**config.mk**
```make
export PLATFORM = ihp-sg13g2
export DESIGN_NAME = wb_arbiter
export DESIGN_NICKNAME = d
export VERILOG_FILES = /design/src/rtl/wb_arbiter_pkg.sv /design/src/rtl/wb_src_fifo.sv /design/src/rtl/wb_arbiter.sv
export SDC_FILE = /design/constraint.sdc
export NUM_CORES = 1
export LEC_CHECK = 0
export BUFFER_PORTS_ARGS = -buffer_cell sg13g2_buf_2
export CORE_ASPECT_RATIO = 0.8
export CORE_MARGIN = 18
export CORE_UTILIZATION = 30
export DETAILED_ROUTE_END_ITERATION = 8
export PLACE_DENSITY = 0.46
export SYNTH_ARGS = -nofsm -noshare
export SYNTH_HDL_FRONTEND = slang
export SYNTH_SLANG_ARGS = --single-unit
```
**constraint.sdc**
```tcl
create_clock -name clk -period 3.1 [get_ports clk]
set_clock_uncertainty 0.05 [all_clocks]
set_input_delay 0 -clock clk [delete_from_list [all_inputs] [get_ports clk]]
set_output_delay 0 -clock clk [all_outputs]
set_load 0.05 [all_outputs]
```
**src/rtl/wb_arbiter_pkg.sv**
```systemverilog
// Shared types for the writeback arbiter: queued results and registered write-port records.
package wb_arbiter_pkg;
  localparam int REG_WIDTH  = 5;
  localparam int DATA_WIDTH = 32;

  typedef struct packed {
    logic [REG_WIDTH-1:0]  rd;
    logic [DATA_WIDTH-1:0] data;
  } wb_req_t;

  typedef struct packed {
    logic                  wr_en;
    logic [REG_WIDTH-1:0]  rd;
    logic [DATA_WIDTH-1:0] wr_data;
  } wb_ix_port_t;

  // Only results that really write a non-zero register are worth queueing.
  function automatic logic is_write_req(input logic reg_write, input logic [REG_WIDTH-1:0] rd);
    return reg_write && (rd != {REG_WIDTH{1'b0}});
  endfunction
endpackage

```
**src/rtl/wb_src_fifo.sv**
```systemverilog
// Per-source result queue; ready and not_empty are flops computed from the next count,
// so a dequeue never raises ready within the same cycle.
module wb_src_fifo
  import wb_arbiter_pkg::*;
#(
  parameter int FIFO_DEPTH = 2
) (
  input  logic    clk,
  input  logic    rst,
  input  logic    enq,
  input  logic    deq,
  input  wb_req_t enq_req,
  output wb_req_t head,
  output logic    ready,
  output logic    not_empty
);
  localparam int PTR_W = $clog2(FIFO_DEPTH);

  wb_req_t          mem_r [FIFO_DEPTH];
  logic [PTR_W-1:0] wr_ptr_r;
  logic [PTR_W-1:0] rd_ptr_r;
  logic [PTR_W:0]   count_r;
  logic [PTR_W:0]   count_next_s;
  logic             ready_r;
  logic             not_empty_r;

  // Occupancy update for simultaneous enqueue/dequeue.
  always_comb begin
    count_next_s = count_r;
    case ({enq, deq})
      2'b10:   count_next_s = count_r + (PTR_W+1)'(1);
      2'b01:   count_next_s = count_r - (PTR_W+1)'(1);
      default: count_next_s = count_r;
    endcase
  end

  // Pointer, count and status registers; pointers wrap on power-of-2 depth.
  always_ff @(posedge clk or negedge rst) begin
    if (!rst) begin
      wr_ptr_r    <= {PTR_W{1'b0}};
      rd_ptr_r    <= {PTR_W{1'b0}};
      count_r     <= {(PTR_W+1){1'b0}};
      ready_r     <= 1'b1;
      not_empty_r <= 1'b0;
    end else begin
      if (enq) wr_ptr_r <= wr_ptr_r + PTR_W'(1);
      if (deq) rd_ptr_r <= rd_ptr_r + PTR_W'(1);
      count_r     <= count_next_s;
      ready_r     <= (count_next_s < (PTR_W+1)'(FIFO_DEPTH));
      not_empty_r <= (count_next_s != {(PTR_W+1){1'b0}});
    end
  end

  // Entry storage.
  always_ff @(posedge clk or negedge rst) begin
    if (!rst) begin
      for (int i = 0; i < FIFO_DEPTH; i++) mem_r[i] <= '0;
    end else if (enq) begin
      mem_r[wr_ptr_r] <= enq_req;
    end
  end

  assign head      = mem_r[rd_ptr_r];
  assign ready     = ready_r;
  assign not_empty = not_empty_r;
endmodule

```
**src/rtl/wb_arbiter.sv**
```systemverilog
// Writeback arbiter: queues execution-unit results per source and grants up to
// NUM_WR_PORTS register-file writes per cycle, round-robin, never two to the same rd.
module wb_arbiter
  import wb_arbiter_pkg::*;
#(
  parameter int NUM_SRC      = 4,
  parameter int FIFO_DEPTH   = 2,
  parameter int NUM_WR_PORTS = 1
) (
  input  logic                                    clk,
  input  logic                                    rst,
  input  logic [NUM_SRC-1:0]                      src_valid,
  output logic [NUM_SRC-1:0]                      src_ready,
  input  logic [NUM_SRC-1:0]                      src_reg_write,
  input  logic [NUM_SRC-1:0][REG_WIDTH-1:0]       src_rd,
  input  logic [NUM_SRC-1:0][DATA_WIDTH-1:0]      src_data,
  output logic [NUM_WR_PORTS-1:0]                 wb_wr_en,
  output logic [NUM_WR_PORTS-1:0][REG_WIDTH-1:0]  wb_rd,
  output logic [NUM_WR_PORTS-1:0][DATA_WIDTH-1:0] wb_wr_data,
  output logic                                    wb_busy
);
  localparam int SRC_W = $clog2(NUM_SRC);

  logic [NUM_SRC-1:0] enq_s;
  logic [NUM_SRC-1:0] deq_s;
  logic [NUM_SRC-1:0] ready_s;
  logic [NUM_SRC-1:0] not_empty_s;
  wb_req_t            enq_req_s [NUM_SRC];
  wb_req_t            head_s    [NUM_SRC];

  wb_ix_port_t        port_s [NUM_WR_PORTS];
  wb_ix_port_t        port_r [NUM_WR_PORTS];
  logic [SRC_W-1:0]   rr_ptr_r;
  logic [SRC_W-1:0]   rr_next_s;
  logic [SRC_W-1:0]   last_s;
  logic [SRC_W-1:0]   src_s;
  logic [SRC_W:0]     idx_s;
  logic [1:0]         used_s;
  logic               any_s;
  logic               conflict_s;

  // Filtered enqueue: non-writing results are accepted and dropped.
  always_comb begin
    for (int i = 0; i < NUM_SRC; i++) begin
      enq_s[i]        = src_valid[i] && ready_s[i] && is_write_req(src_reg_write[i], src_rd[i]);
      enq_req_s[i].rd   = src_rd[i];
      enq_req_s[i].data = src_data[i];
    end
  end

  for (genvar g = 0; g < NUM_SRC; g++) begin : g_src
    wb_src_fifo #(.FIFO_DEPTH(FIFO_DEPTH)) u_fifo (
      .clk       (clk),
      .rst       (rst),
      .enq       (enq_s[g]),
      .deq       (deq_s[g]),
      .enq_req   (enq_req_s[g]),
      .head      (head_s[g]),
      .ready     (ready_s[g]),
      .not_empty (not_empty_s[g])
    );
  end

  // Round-robin search from rr_ptr; grants fill write ports in search order.
  always_comb begin
    for (int p = 0; p < NUM_WR_PORTS; p++) port_s[p] = '0;
    deq_s      = {NUM_SRC{1'b0}};
    used_s     = 2'd0;
    any_s      = 1'b0;
    last_s     = rr_ptr_r;
    idx_s      = {(SRC_W+1){1'b0}};
    src_s      = {SRC_W{1'b0}};
    conflict_s = 1'b0;
    for (int i = 0; i < NUM_SRC; i++) begin
      idx_s = {1'b0, rr_ptr_r} + (SRC_W+1)'(i);
      if (idx_s >= (SRC_W+1)'(NUM_SRC)) idx_s = idx_s - (SRC_W+1)'(NUM_SRC);
      else                              idx_s = idx_s;
      src_s      = idx_s[SRC_W-1:0];
      conflict_s = 1'b0;
      for (int p = 0; p < NUM_WR_PORTS; p++) begin
        if ((2'(p) < used_s) && (port_s[p].rd == head_s[src_s].rd)) conflict_s = 1'b1;
        else                                                         conflict_s = conflict_s;
      end
      if (not_empty_s[src_s] && !conflict_s && (used_s < 2'(NUM_WR_PORTS))) begin
        for (int p = 0; p < NUM_WR_PORTS; p++) begin
          if (2'(p) == used_s) port_s[p] = '{wr_en: 1'b1, rd: head_s[src_s].rd, wr_data: head_s[src_s].data};
          else                 port_s[p] = port_s[p];
        end
        deq_s[src_s] = 1'b1;
        last_s       = src_s;
        any_s        = 1'b1;
        used_s       = used_s + 2'd1;
      end else begin
        used_s = used_s;
      end
    end
  end

  // Pointer moves just past the last granted source.
  always_comb begin
    if (!any_s)                                 rr_next_s = rr_ptr_r;
    else if (last_s == SRC_W'(NUM_SRC - 1))     rr_next_s = {SRC_W{1'b0}};
    else                                        rr_next_s = last_s + SRC_W'(1);
  end

  // Registered write ports and round-robin pointer.
  always_ff @(posedge clk or negedge rst) begin
    if (!rst) begin
      rr_ptr_r <= {SRC_W{1'b0}};
      for (int p = 0; p < NUM_WR_PORTS; p++) port_r[p] <= '0;
    end else begin
      rr_ptr_r <= rr_next_s;
      for (int p = 0; p < NUM_WR_PORTS; p++) port_r[p] <= port_s[p];
    end
  end

  // Unpack port records onto the flat output buses.
  always_comb begin
    for (int p = 0; p < NUM_WR_PORTS; p++) begin
      wb_wr_en[p]   = port_r[p].wr_en;
      wb_rd[p]      = port_r[p].rd;
      wb_wr_data[p] = port_r[p].wr_data;
    end
  end

  assign src_ready = ready_s;
  assign wb_busy   = |not_empty_s;
endmodule

```
Word-level counts from Yosys, hierarchy flattened
Cells that the tools add are included.
{"block": "totals", "regBits": 360, "output_inout_bits": 43, "wordCells": 261}
{"block": "op_classes", "add_sub_neg": 26, "order_cmp": 38, "n_eq_ne": 12, "n_mux": 86, "bitwise": 15, "n_reduce_logical": 44}
{"operator": "two-way mux 37 bit", "n": 24}
{"operator": "binary-select mux 37 bit (select 2 bit)", "n": 4}
{"operator": "bitwise mux 74 bit", "n": 4}
{"operator": "two-way mux 38 bit", "n": 7}
{"operator": "demux 37 bit (select 1 bit)", "n": 4}
{"operator": "logical AND 1 bit", "n": 29}
{"operator": "two-way mux 2 bit", "n": 11}
{"operator": "greater-or-equal comparator 3 bit, second input constant", "n": 7}
{"operator": "nonzero test 5 bit", "n": 4}
{"operator": "greater-or-equal comparator 2 bit, second input constant", "n": 8}
{"operator": "two-way mux 1 bit", "n": 16}
{"operator": "two-way mux 4 bit", "n": 4}
{"operator": "NOT 1 -> 2 bit", "n": 8}
{"operator": "case mux 2 bit (2 select lines)", "n": 4}
{"operator": "subtractor 2 x 1 -> 2 bit, second input constant", "n": 8}
{"operator": "== test 5 bit", "n": 3}
{"operator": "adder 2 x 1 -> 2 bit, second input constant", "n": 7}
{"operator": "less-than comparator 2 x 1 -> 1 bit, second input constant", "n": 7}
{"operator": "less-than comparator 2 x 3 -> 1 bit, second input constant", "n": 4}
{"operator": "NOT 2 -> 3 bit", "n": 4}
{"operator": "OR 4 bit", "n": 3}
{"operator": "== test 2 bit, second input constant", "n": 5}
{"operator": "adder 1 bit, second input constant", "n": 8}
{"operator": "binary-select mux 1 bit (select 2 bit)", "n": 4}
{"operator": "other kinds (12)", "n": 34}

Logic depth before layout (Yosys ltp)
Gate-level depths: netlist of run 1.
{"block": "logic_depth", "ltp_word": 32, "depth_mapped": 10}

By module
From an unflattened synthesis of run 1, not the netlist that was laid out.
{"block": "unflattened", "hier_cells": 1312, "area_unflattened_um2": 32272.4}
{"module": "wb_src_fifo", "n_inst": 4, "cells_each": 220, "area_each_um2": 6470.1, "seq_area_each_um2": 3919.1}
{"module": "wb_arbiter", "n_inst": 1, "cells_each": 432, "area_each_um2": 6391.9, "seq_area_each_um2": 1959.6}

Least setup slack after synthesis of run 1
No wires, ideal clock.
{"block": "synth_path", "path_kind": "register to register", "from": "reg g_src[2].u_fifo.not_empty_r", "to": "reg, netlist name wb_rd[1]", "setup_time_ns": 0.128, "t_arrival_ns": 0.999, "setup_slack_ns": 1.924, "stages_incl_launch_ff": 10, "n_path_buf": 4, "path_cell_list": "dfrbpq_1 buf_8 or2_1 buf_4 a21o_1 o21ai_1 buf_8 buf_16 a221oi_1 o21ai_1"}
{"item": "start, declared", "line_no": "wb_src_fifo.sv:25", "rtl": "logic not_empty_r;"}
{"item": "start signal, assigned", "line_no": "wb_src_fifo.sv:50", "rtl": "not_empty_r <= (count_next_s != {(PTR_W+1){1'b0}});"}

Worst setup path after layout of run 1
{"block": "layout_path", "from": "reg g_src[0].u_fifo.ready_r", "to": "reg g_src[0].u_fifo.mem_r[49] (netlist bit)"}
{"block": "layout_via", "elab_chain_cells": 2}
{"item": "start, declared", "line_no": "wb_src_fifo.sv:24", "rtl": "logic ready_r;"}
{"item": "start signal, assigned", "line_no": "wb_src_fifo.sv:49", "rtl": "ready_r <= (count_next_s < (PTR_W+1)'(FIFO_DEPTH));"}
{"item": "logical AND 1 bit (2 in a row)", "line_no": "wb_arbiter.sv:45", "rtl": "enq_s[i] = src_valid[i] && ready_s[i] && is_write_req(src_reg_write[i], src_rd[i]);"}
{"item": "end signal, assigned by index", "line_no": "wb_src_fifo.sv:59", "rtl": "mem_r[wr_ptr_r] <= enq_req;"}
{"item": "end, declared", "line_no": "wb_src_fifo.sv:19", "rtl": "wb_req_t mem_r [FIFO_DEPTH];"}
Every way passes these cells.
A chain may end at the register's enable or synchronous reset.

==> out/qor.yml, run 1 <==
synth:
  yosys_warnings: 1
  synth_nets: 1406
  yosysSeqAreaShare: 0.584
  synth.distinct_cells: 35
  syn_avg_cell_area_sq_um: 24.2
  syn_area_sq_um: 30200
  synthCells: 1248
  yosys_register_bits: 360
  synth_top_flop_cell: "dfrbpq_1"
timing:
  rsz0062_at_grt: "no"
  tightestPinTransition_ns: 0.563
  final-max-slew-violation-count: 0
  period_needed_ns: 2.13
  setup_tns_ns: 0
  hold_viol: 0
  max_freq_ghz: 0.469
  drv_fanout: 0
  fin_crit_sh: 0.688
  slew_headroom: 0.775
  setup_viol_count_final: 0
cells_and_area:
  drive_above_1_share: 0.160
  num-nets-final: 1891
  fin_cells: 1734
  n_antenna_cell: 0
  fill_cells: 5902
  syn_to_final_growth_pct: 23.1
drt:
  via_count: 11058
  drt_wl_total_mm: 70.0
  avgViaCountPerCell: 6.38
  wl_per_cell_um: 40.4
  ant_nets: 0
  drt_iter0_drc: 409
  drtPass1Iterations: 4
  drcViolationCount: 0
pwr:
  switching_share: 0.249
  p_comb_frac: 0.285
  power.density_nw_per_um2: 542
  p_leak_nw: 4180
  internal-power_mw: 15.1
  p_switching_mw: 5.02
  seqPwrFrac: 0.512
  ir_drop_mv: 6.83
  power.share.clock: 0.203
floorplan:
  initial_core_util: 0.305
  io_pins: 201
  dieArea_sq_um: 125000
  rows: 74
  die_h_um: 320
  taps: 0
  die_x_um: 391
  core_area_sq_um: 99100
cts:
  cts_tree: "done"
  ctsHtreeMaxLevel: 3
  clk_path_buf_depth: 3
  cts_hold_buf: 155
  clock_latency_ns: 0.28
  cts.repair.resized: 0
  root_buffer: "buf_16"
  cts-buffers-inserted: 54
  cts_setup_buffers: 0
  cts.sinks: 360
  path_clk_slew_ns: 0.03
critical_path:
  worstPathRequired_ns: 3.22
  path_max_fanout: 8
  start_kind: "flip-flop"
  cp_data_arrival_time_ns: 2.25
  endpoint_kind: "flip-flop"
  r2r_slack_ns: 0.97
  crit_type: "reg -> reg"
grt:
  grt_max_degree: 9
  grt-ovfl-total: 0
  track_usage: 0.0721
  grt_pass1_vias: 12638
  grt_pass1_wl_mm: 101
  antenna_found_initial: 0
hold_path:
  min_path_type: "in -> reg"
placement:
  hpwl_mm: 55.0
  portBuffers: 200
  place_congestion: 0.486
  placed_cells: 1522
status:
  status: "finished clean"
flow_run:
  max_cap_violations: 0
logic make-up after synthesis:
| kind of cell | count (synthesis) | share of synthesized area |
|---|---|---|
| mux | 435 | 0.262 |
| buf+inv | 107 | 0.0422 |
| simple gates | 190 | 0.0542 |
| xor+xnor | 19 | 0.00912 |
| flops | 360 | 0.584 |
| compound gates | 137 | 0.0492 |
cells in the mapped netlist (all sizes together), types with 4 or more instances:
library cell    n  area, sq um
mux2          434         7870
dfrbpq        360        17600
buf            88         1170
nand2          67          490
a22oi          45          488
o21ai          33          299
a21oi          29          290
nand3          29          263
nor2           29          214
inv            19          103
nor2b          17          154
a21o           15          191
a221oi         15          218
nand2b         15          136
xnor2          13          189
nand3b          6         76.2
xor2            6         87.1
and2            5         45.4
nor4            5         65.3
nor3            4         36.3
final cells by class:
type	count	area, sq um	area share
Timing Repair Buffer	517	5560	0.149
Multi-Input combinational cell	781	11300	0.304
Clock buffer	57	2590	0.0695
Sequential cell	360	17600	0.474
Inverter	19	103	0.00278
critical path, cell delays in order, from the launching register on:
cell           delay (ns)
dfrbpq_1             0.18
nand3b_1             0.14
dlygate4sd3_1        0.43
a21o_1               0.16
nor2_1               0.30
buf_2                0.27
buf_1                0.27
mux2_1               0.22
power groups by stage:
stage | clock, mW | combinational [mW] | sequential, mW
floorplan | 0 | 4.11 | 10.4
global placement | 0 | 5.70 | 10.4
global route | 4.29 | 6.32 | 10.5
finish | 4.10 | 5.75 | 10.3
CTS | 4.12 | 5.85 | 10.3
detailed placement | 0 | 5.70 | 10.4
final timing paths:
| check | from | endpoint | cells after the start |
|---|---|---|---|
| setup / recovery | g_src[0].u_fifo.ready | g_src[0].u_fifo.mem_r[49] | 7 |
| hold / removal | src_reg_write[1] | g_src[1].u_fifo.wr_ptr_r | 4 |
| setup reg to reg | g_src[0].u_fifo.ready | g_src[0].u_fifo.mem_r[49] | 7 |
| hold reg to reg | g_src[3].u_fifo.wr_ptr_r | g_src[3].u_fifo.wr_ptr_r | 1 |
| max in group asynchronous | rst | g_src[2].u_fifo.mem_r[53] | 6 |
| min in group asynchronous | rst | g_src[0].u_fifo.mem_r[46] | 2 |
metal layers:
metal   wire length [um]  global-route usage  vias up
Metal4               280                   0        0
Metal3             34400               0.131       70
Metal1                 -                   -     5736
Metal5                 0                   0        -
Metal2             35400               0.160     5252
stage by stage:
stage	utilization	worst slack [ns]	power [mW]	hold slack [ns]	instance area (sq um)
finish	0.375	0.967	20.2	0.0671	37200
floorplan	-	1.92	14.5	0.0470	30200
global route	0.375	0.731	21.1	0.0501	37200
detailed placement	0.324	1.08	16.1	0.149	32100
CTS	0.375	0.847	20.3	0.0245	37200
global placement	0.324	1.10	16.1	0.147	32100
registers in the layout, indices dropped and copies added (netlist names):
register,flops
g_src.u_fifo.count_r,8
g_src.u_fifo.mem_r,296
g_src.u_fifo.not_empty,4
g_src.u_fifo.rd_ptr_r,4
g_src.u_fifo.ready,4
g_src.u_fifo.wr_ptr_r,4
rr_ptr_r,2
wb_rd,5
wb_wr_data,32
wb_wr_en,1
layout by cell type (no fill, tap or decap), drive strengths merged:
cell type,Yosys,final
mux2,434,434
a221oi,15,15
and2,5,5
a21o,15,15
buf,88,419
xor2,6,6
nor2b,17,17
dlygate4sd3,0,155
nand3b,6,6
or4,3,3
inv,19,19
or2,3,3
dfrbpq,360,360
nor3,4,4
nor2,29,29
mux4,1,1
nand3,29,29
or3,3,3
and3,1,1
and4,1,1
nand4,2,2
a21oi,29,29
nor4,5,5
o21ai,33,33
xnor2,13,13
nand2b,15,15
nand2,67,67
a22oi,45,45
No activity file was read; power rests on OpenSTA's default activity.
==> run 2, diff against run 1 <==
Settings changed: PLACE_DENSITY 0.46 to 0.48.
Clock period 3.1 ns to 1.8 ns, I/O delays scaled along.
==> run 2 against run 1 <==
Die area stayed put; final area rose by 1.1%; non-clock buffer count rose by 31; maximum frequency up 34%; combinational power grew 77%; wire length increased by 0.21%; total power grew 73%; largest cell class unchanged.
==> out/qor.yml, run 2 (synthesized netlist as in run 1, its figures left out) <==
status:
  status: "finished clean"
cts:
  path_clk_slew_ns: 0.03  # about the same
  clock_latency_ns: 0.28  # about the same
  cts-buffers-inserted: 54  # unchanged
  ctsHtreeMaxLevel: 3  # unchanged
  cts.sinks: 360  # unchanged
  clk_path_buf_depth: 3  # unchanged
  root_buffer: "buf_16"
  cts_tree: "done"
  cts_setup_buffers: 0  # unchanged
floorplan:
  io_pins: 201  # unchanged
  rows: 74  # unchanged
  core_area_sq_um: 99100  # unchanged
  die_x_um: 391  # unchanged
  taps: 0  # unchanged
  die_h_um: 320  # unchanged
  dieArea_sq_um: 125000  # unchanged
  initial_core_util: 0.305  # unchanged
cells_and_area:
  layout_common_cells: "mux2_1, dfrbpq_1, buf_2"
  regMostFlops: "g_src.u_fifo.mem_r"
  syn_to_final_growth_pct: 24.4
  num-nets-final: 1922  # +1.6%
  postLayoutCoreUtil: 0.379  # +0.00397
  drive_above_1_share: 0.180  # +0.0204
  n_antenna_cell: 0  # unchanged
  finalInstanceArea_sq_um: 37600  # +1.1%
  largest_reg_flops: 296  # unchanged
  final_common_cell: "mux2_1"
placement:
  portBuffers: 200  # unchanged
  place_area_sq_um: 32500  # +1.2%
  place_congestion: 0.485  # -0.25%
  hpwl_mm: 55.2  # +0.35%
critical_path:
  cp_data_arrival_time_ns: 1.69  # -0.56 ns
  cp-startpoint: "rr_ptr_r[1]"
  crit_type: "reg -> reg"
  r2r_cells: 7  # unchanged
  start_kind: "flip-flop"
  r2r-start: "rr_ptr_r[1]"
  endpoint_kind: "flip-flop"
  reg2reg_to: "wb_wr_data[13]"
  path_max_fanout: 8  # unchanged
  worstPathRequired_ns: 1.90  # -1.32 ns
  r2r_slack_ns: 0.21  # -0.76 ns
flow_run:
  max_cap_violations: 0  # unchanged
drt:
  wl_per_cell_um: 39.8  # -1.5%
  drtPass1Iterations: 4  # unchanged
  wl_metal3_mm: 32.4  # -5.7%
  ant_nets: 0  # unchanged
  wl_metal2_mm: 36.8  # +4.0%
  drt_wl_total_mm: 70.2  # +0.21%
  drt_iter0_drc: 465  # +14%
  avgViaCountPerCell: 6.30  # -1.2%
  wl_metal4_um: 966  # +250%
  drcViolationCount: 0  # unchanged
  via_count: 11119  # +0.55%
grt:
  grt_max_degree: 9  # unchanged
  grt_pass1_vias: 12658  # +0.16%
  grt-ovfl-total: 0  # unchanged
  antenna_found_initial: 1  # +1
  track_usage: 0.0722  # +0.000120
  grt_pass1_wl_mm: 101  # about the same
timing:
  tightestPinTransition_ns: 0.315  # -0.248 ns
  drv_fanout: 0  # unchanged
  setup_viol_count_final: 0  # unchanged
  max_freq_ghz: 0.627  # +34%
  hold_viol: 0  # unchanged
  fin_crit_sh: 0.886  # +0.197
  whs_ns: 0.0602  # -0.00689 ns
  slew_headroom: 0.874  # +0.0988
  period_needed_ns: 1.59  # -0.539 ns
  rsz0062_at_grt: "no"
  setup_tns_ns: 0  # unchanged
  final-max-slew-violation-count: 0  # unchanged
pwr:
  p_leak_nw: 4150  # -0.66%
  ir_drop_mv: 26.5  # +290%
  power.density_nw_per_um2: 930  # +72%
hold_path:
  min_to: "g_src[1].u_fifo.wr_ptr_r"
  min_path_type: "in -> reg"
  holdPathStages: 4  # unchanged
  hp-start: "src_valid[1]"
-- run 2: timing repair --
item | CTS | global route
hold buffers | 155 | 0
resized for setup | 0 | 0
endpoints found under the hold margin | 300 | 0
-- run 2: through the flow --
step / std cells / power (mW) / setup slack (ns)
after floorplan: 1248 / 24.9 / 0.624
after global placement: 1553 / 27.9 / 0.234
after detailed placement: 1553 / 28.0 / 0.207
after CTS: 1765 / 35.3 / 0.194
after global routing: 1765 / 36.7 / 0.0933
final: 1765 / 35.0 / 0.206
-- run 2: area by class of cell --
class	count	area [sq um]
fill	5946	61500
sequential	360	17600
multi-input combinational	781	11300
timing repair buffer	548	5950
clock buffer	57	2590
inverter	19	103
-- run 2: worst max-delay path: stages, from the launching register on --
cell	delay, ns
dfrbpq_1	0.27
buf_1	0.15
nand2b_1	0.07
a221oi_1	0.22
buf_1	0.22
buf_1	0.23
a221oi_1	0.14
o21ai_1	0.11
-- run 2: metal layers --
| metal | vias up | GRT usage | share of wire |
|---|---|---|---|
| Metal1 | 5797 | - | - |
| Metal2 | 5213 | 0.171 | 0.52 |
| Metal3 | 109 | 0.122 | 0.46 |
| Metal4 | 0 | 0 | 0.014 |
| Metal5 | - | 0 | 0 |
-- run 2: worst max path at each step --
stage,to,slack (ns),cells after the start
6_report,wb_wr_data[13],0.21,7
5_1_grt,wb_wr_data[29],0.09,7
4_1_cts,g_src[1].u_fifo.mem_r[72],0.19,6
3_5_place_dp,g_src[1].u_fifo.mem_r[67],0.21,6
3_3_place_gp,g_src[1].u_fifo.mem_r[62],0.23,6
2_1_floorplan,wb_rd[1],0.62,9
-- run 2: power by group --
| group | internal, mW | total (mW) | switching (mW) |
|---|---|---|---|
| clock | 4.60 | 7.02 | 2.42 |
| sequential | 16.4 | 17.8 | 1.39 |
| combinational | 5.27 | 10.2 | 4.90 |
==> run 3, diff against run 2 <==
Settings changed: PLACE_DENSITY 0.48 to not set.
==> run 3 against run 2 <==
Sequential power hardly changed; flip-flop and latch count stayed put; utilization is 0.071 points lower; clock power is 0.9% lower; first-iteration DRC count is 15% higher; final area is 0.19% lower; global-route usage is 0.29 points lower; maximum frequency is 2.6% lower; die area stayed put; critical path type unchanged; critical endpoint is now g_src[3].u_fifo.mem_r[52]; largest power group unchanged; highest routed layer unchanged.
==> out/qor.yml, run 3 (synthesized netlist as in run 1, its figures left out) <==
timing:
  rsz0062_at_grt: "no"
  hold_viol: 0  # unchanged
  period_needed_ns: 1.64  # +0.0417 ns
  fin_crit_sh: 0.909  # +0.0232
  max_freq_ghz: 0.611  # -2.6%
  slew_headroom: 0.842  # -0.0318
  final-max-slew-violation-count: 0  # unchanged
  drv_fanout: 0  # unchanged
  tightestPinTransition_ns: 0.395  # +0.0798 ns
  setup_tns_ns: 0  # unchanged
  setup_viol_count_final: 0  # unchanged
floorplan:
  die_x_um: 391  # unchanged
  initial_core_util: 0.305  # unchanged
  io_pins: 201  # unchanged
  taps: 0  # unchanged
  die_h_um: 320  # unchanged
  rows: 74  # unchanged
  core_area_sq_um: 99100  # unchanged
  dieArea_sq_um: 125000  # unchanged
cells_and_area:
  register_area_sq_um: 17600  # unchanged
  drive_above_1_share: 0.176  # -0.00423
  largest_reg_flops: 296  # unchanged
  n_antenna_cell: 0  # unchanged
  syn_to_final_growth_pct: 24.1
  final_common_cell: "mux2_1"
  regMostFlops: "g_src.u_fifo.mem_r"
  fill_cells: 5870  # -1.3%
  num-nets-final: 1919  # -0.16%
  layout_common_cells: "mux2_1, dfrbpq_1, buf_2"
  multi_input_area_sq_um: 11300  # unchanged
  finalInstanceArea_sq_um: 37500  # -0.19%
status:
  status: "finished clean"
cts:
  path_clk_slew_ns: 0.02  # about the same
  clk_path_buf_depth: 3  # unchanged
  cts_tree: "done"
  cts.repair.resized: 0  # unchanged
  cts_hold_buf: 150  # -3.2%
  cts-buffers-inserted: 54  # unchanged
  cts.sinks: 360  # unchanged
  cts_setup_buffers: 0  # unchanged
  clock_latency_ns: 0.27  # about the same
  root_buffer: "buf_16"
  ctsHtreeMaxLevel: 3  # unchanged
critical_path:
  crit_buf_inv: 2  # -1
  path_max_fanout: 7  # -1
  slowest_delay_ns: 0.31  # +0.04 ns
  crit_type: "reg -> reg"
  path_cells: "nand3b_1, a21oi_2, nor2b_1, buf_8, buf_1, mux2_1"
  r2r-start: "g_src[3].u_fifo.ready"
  reg2reg_to: "g_src[3].u_fifo.mem_r[52]"
  crit_family: "simple AND/OR/NAND/NOR gates"
  r2r_cells: 6  # -1
  worstPathRequired_ns: 1.90  # about the same
  slowest_stage: "nor2b_1"
  cp_data_arrival_time_ns: 1.74  # +0.05 ns
  r2r_slack_ns: 0.16  # -0.04 ns
  start_kind: "flip-flop"
  endpoint_kind: "flip-flop"
flow_run:
  max_cap_violations: 0  # unchanged
drt:
  drcViolationCount: 0  # unchanged
  ant_nets: 0  # unchanged
  wl_per_cell_um: 38.4  # -3.4%
  drt_wl_total_mm: 67.7  # -3.6%
  wl_metal2_mm: 36.1  # -1.8%
  drt_iter0_drc: 535  # +15%
  avgViaCountPerCell: 6.50  # +3.2%
  wl_metal4_mm: 1.60  # +66%
  wl_metal3_mm: 29.9  # -7.6%
  drtPass1Iterations: 4  # unchanged
  via_count: 11456  # +3.0%
pwr:
  p_switching_mw: 8.65  # -0.57%
  seqPwrFrac: 0.512  # +0.004
  power.density_nw_per_um2: 930  # about the same
  internal-power_mw: 26.2  # -0.14%
  p_leak_nw: 4170  # +0.39%
  power.share.clock: 0.200  # about the same
  total_power_mw: 34.9  # -0.25%
  switching_share: 0.248  # -0.000814
  ir_drop_mv: 10.5  # -61%
  p_comb_frac: 0.289  # -0.002
placement:
  hpwl_mm: 53.6  # -2.9%
  portBuffers: 200  # unchanged
  place_congestion: 0.473  # -2.5%
  place_area_sq_um: 32500  # about the same
hold_path:
  min_to: "g_src[0].u_fifo.wr_ptr_r"
  holdPathStages: 4  # unchanged
  min_path_type: "in -> reg"
  hp-start: "src_valid[0]"
grt:
  grt-ovfl-total: 0  # unchanged
  grt_pass1_vias: 12700  # +0.33%
  antenna_found_initial: 0  # -1
  grt_pass1_wl_mm: 99.6  # -1.7%
  track_usage: 0.0693  # -0.00288
  grt_max_degree: 9  # unchanged
run 3: changes by cell type in the layout (fill, tap and decap cells not counted), sizes merged:
cell / previous run / this run
dlygate4sd3: 155 / 150
buf: 450 / 452
run 3: area by class of cell:
| cell class | instances | share of cell area |
|---|---|---|
| Sequential cell | 360 | 0.470 |
| Multi-Input combinational cell | 781 | 0.302 |
| Timing Repair Buffer | 545 | 0.157 |
| Clock buffer | 57 | 0.0689 |
| Inverter | 19 | 0.00276 |
run 3: worst max path at each step:
stage                              start                         to  depth (start not counted)
2_1_floorplan  g_src[2].u_fifo.not_empty                   wb_rd[1]                          9
3_3_place_gp       g_src[3].u_fifo.ready  g_src[3].u_fifo.mem_r[51]                          6
3_5_place_dp       g_src[3].u_fifo.ready  g_src[3].u_fifo.mem_r[48]                          6
4_1_cts            g_src[3].u_fifo.ready  g_src[3].u_fifo.mem_r[48]                          6
5_1_grt            g_src[3].u_fifo.ready  g_src[3].u_fifo.mem_r[52]                          6
6_report           g_src[3].u_fifo.ready  g_src[3].u_fifo.mem_r[52]                          6
run 3: stage by stage:
step           setup slack, ns   util  instances  hold slack (ns)
2_1_floorplan            0.624      -       1248           0.0470
3_3_place_gp             0.131  0.328       1555            0.147
3_5_place_dp             0.112  0.328       1555            0.149
4_1_cts                  0.118  0.379       1762           0.0105
5_1_grt                0.00833  0.379       1762           0.0327
6_report                 0.164  0.379       1762           0.0228
run 3: per-layer routing:
metal	global-route usage	share of wire
Metal3	0.111	0.44
Metal4	0.00132	0.024
Metal2	0.171	0.53
Metal5	0	0
run 3: tightest hold or removal path: stages:
cell and delay, ns:
buf_2 0.06, nand3b_1 0.07, a21o_1 0.12, xnor2_1 0.07
run 3: power by group through the flow:
stage | Combinational (mW) | Clock (mW) | Sequential [mW]
2_1_floorplan | 7.08 | 0 | 17.9
3_3_place_gp | 9.79 | 0 | 17.8
3_5_place_dp | 9.88 | 0 | 17.9
4_1_cts | 10.2 | 7.02 | 17.9
5_1_grt | 11.0 | 7.29 | 18.2
6_report | 10.1 | 6.96 | 17.8
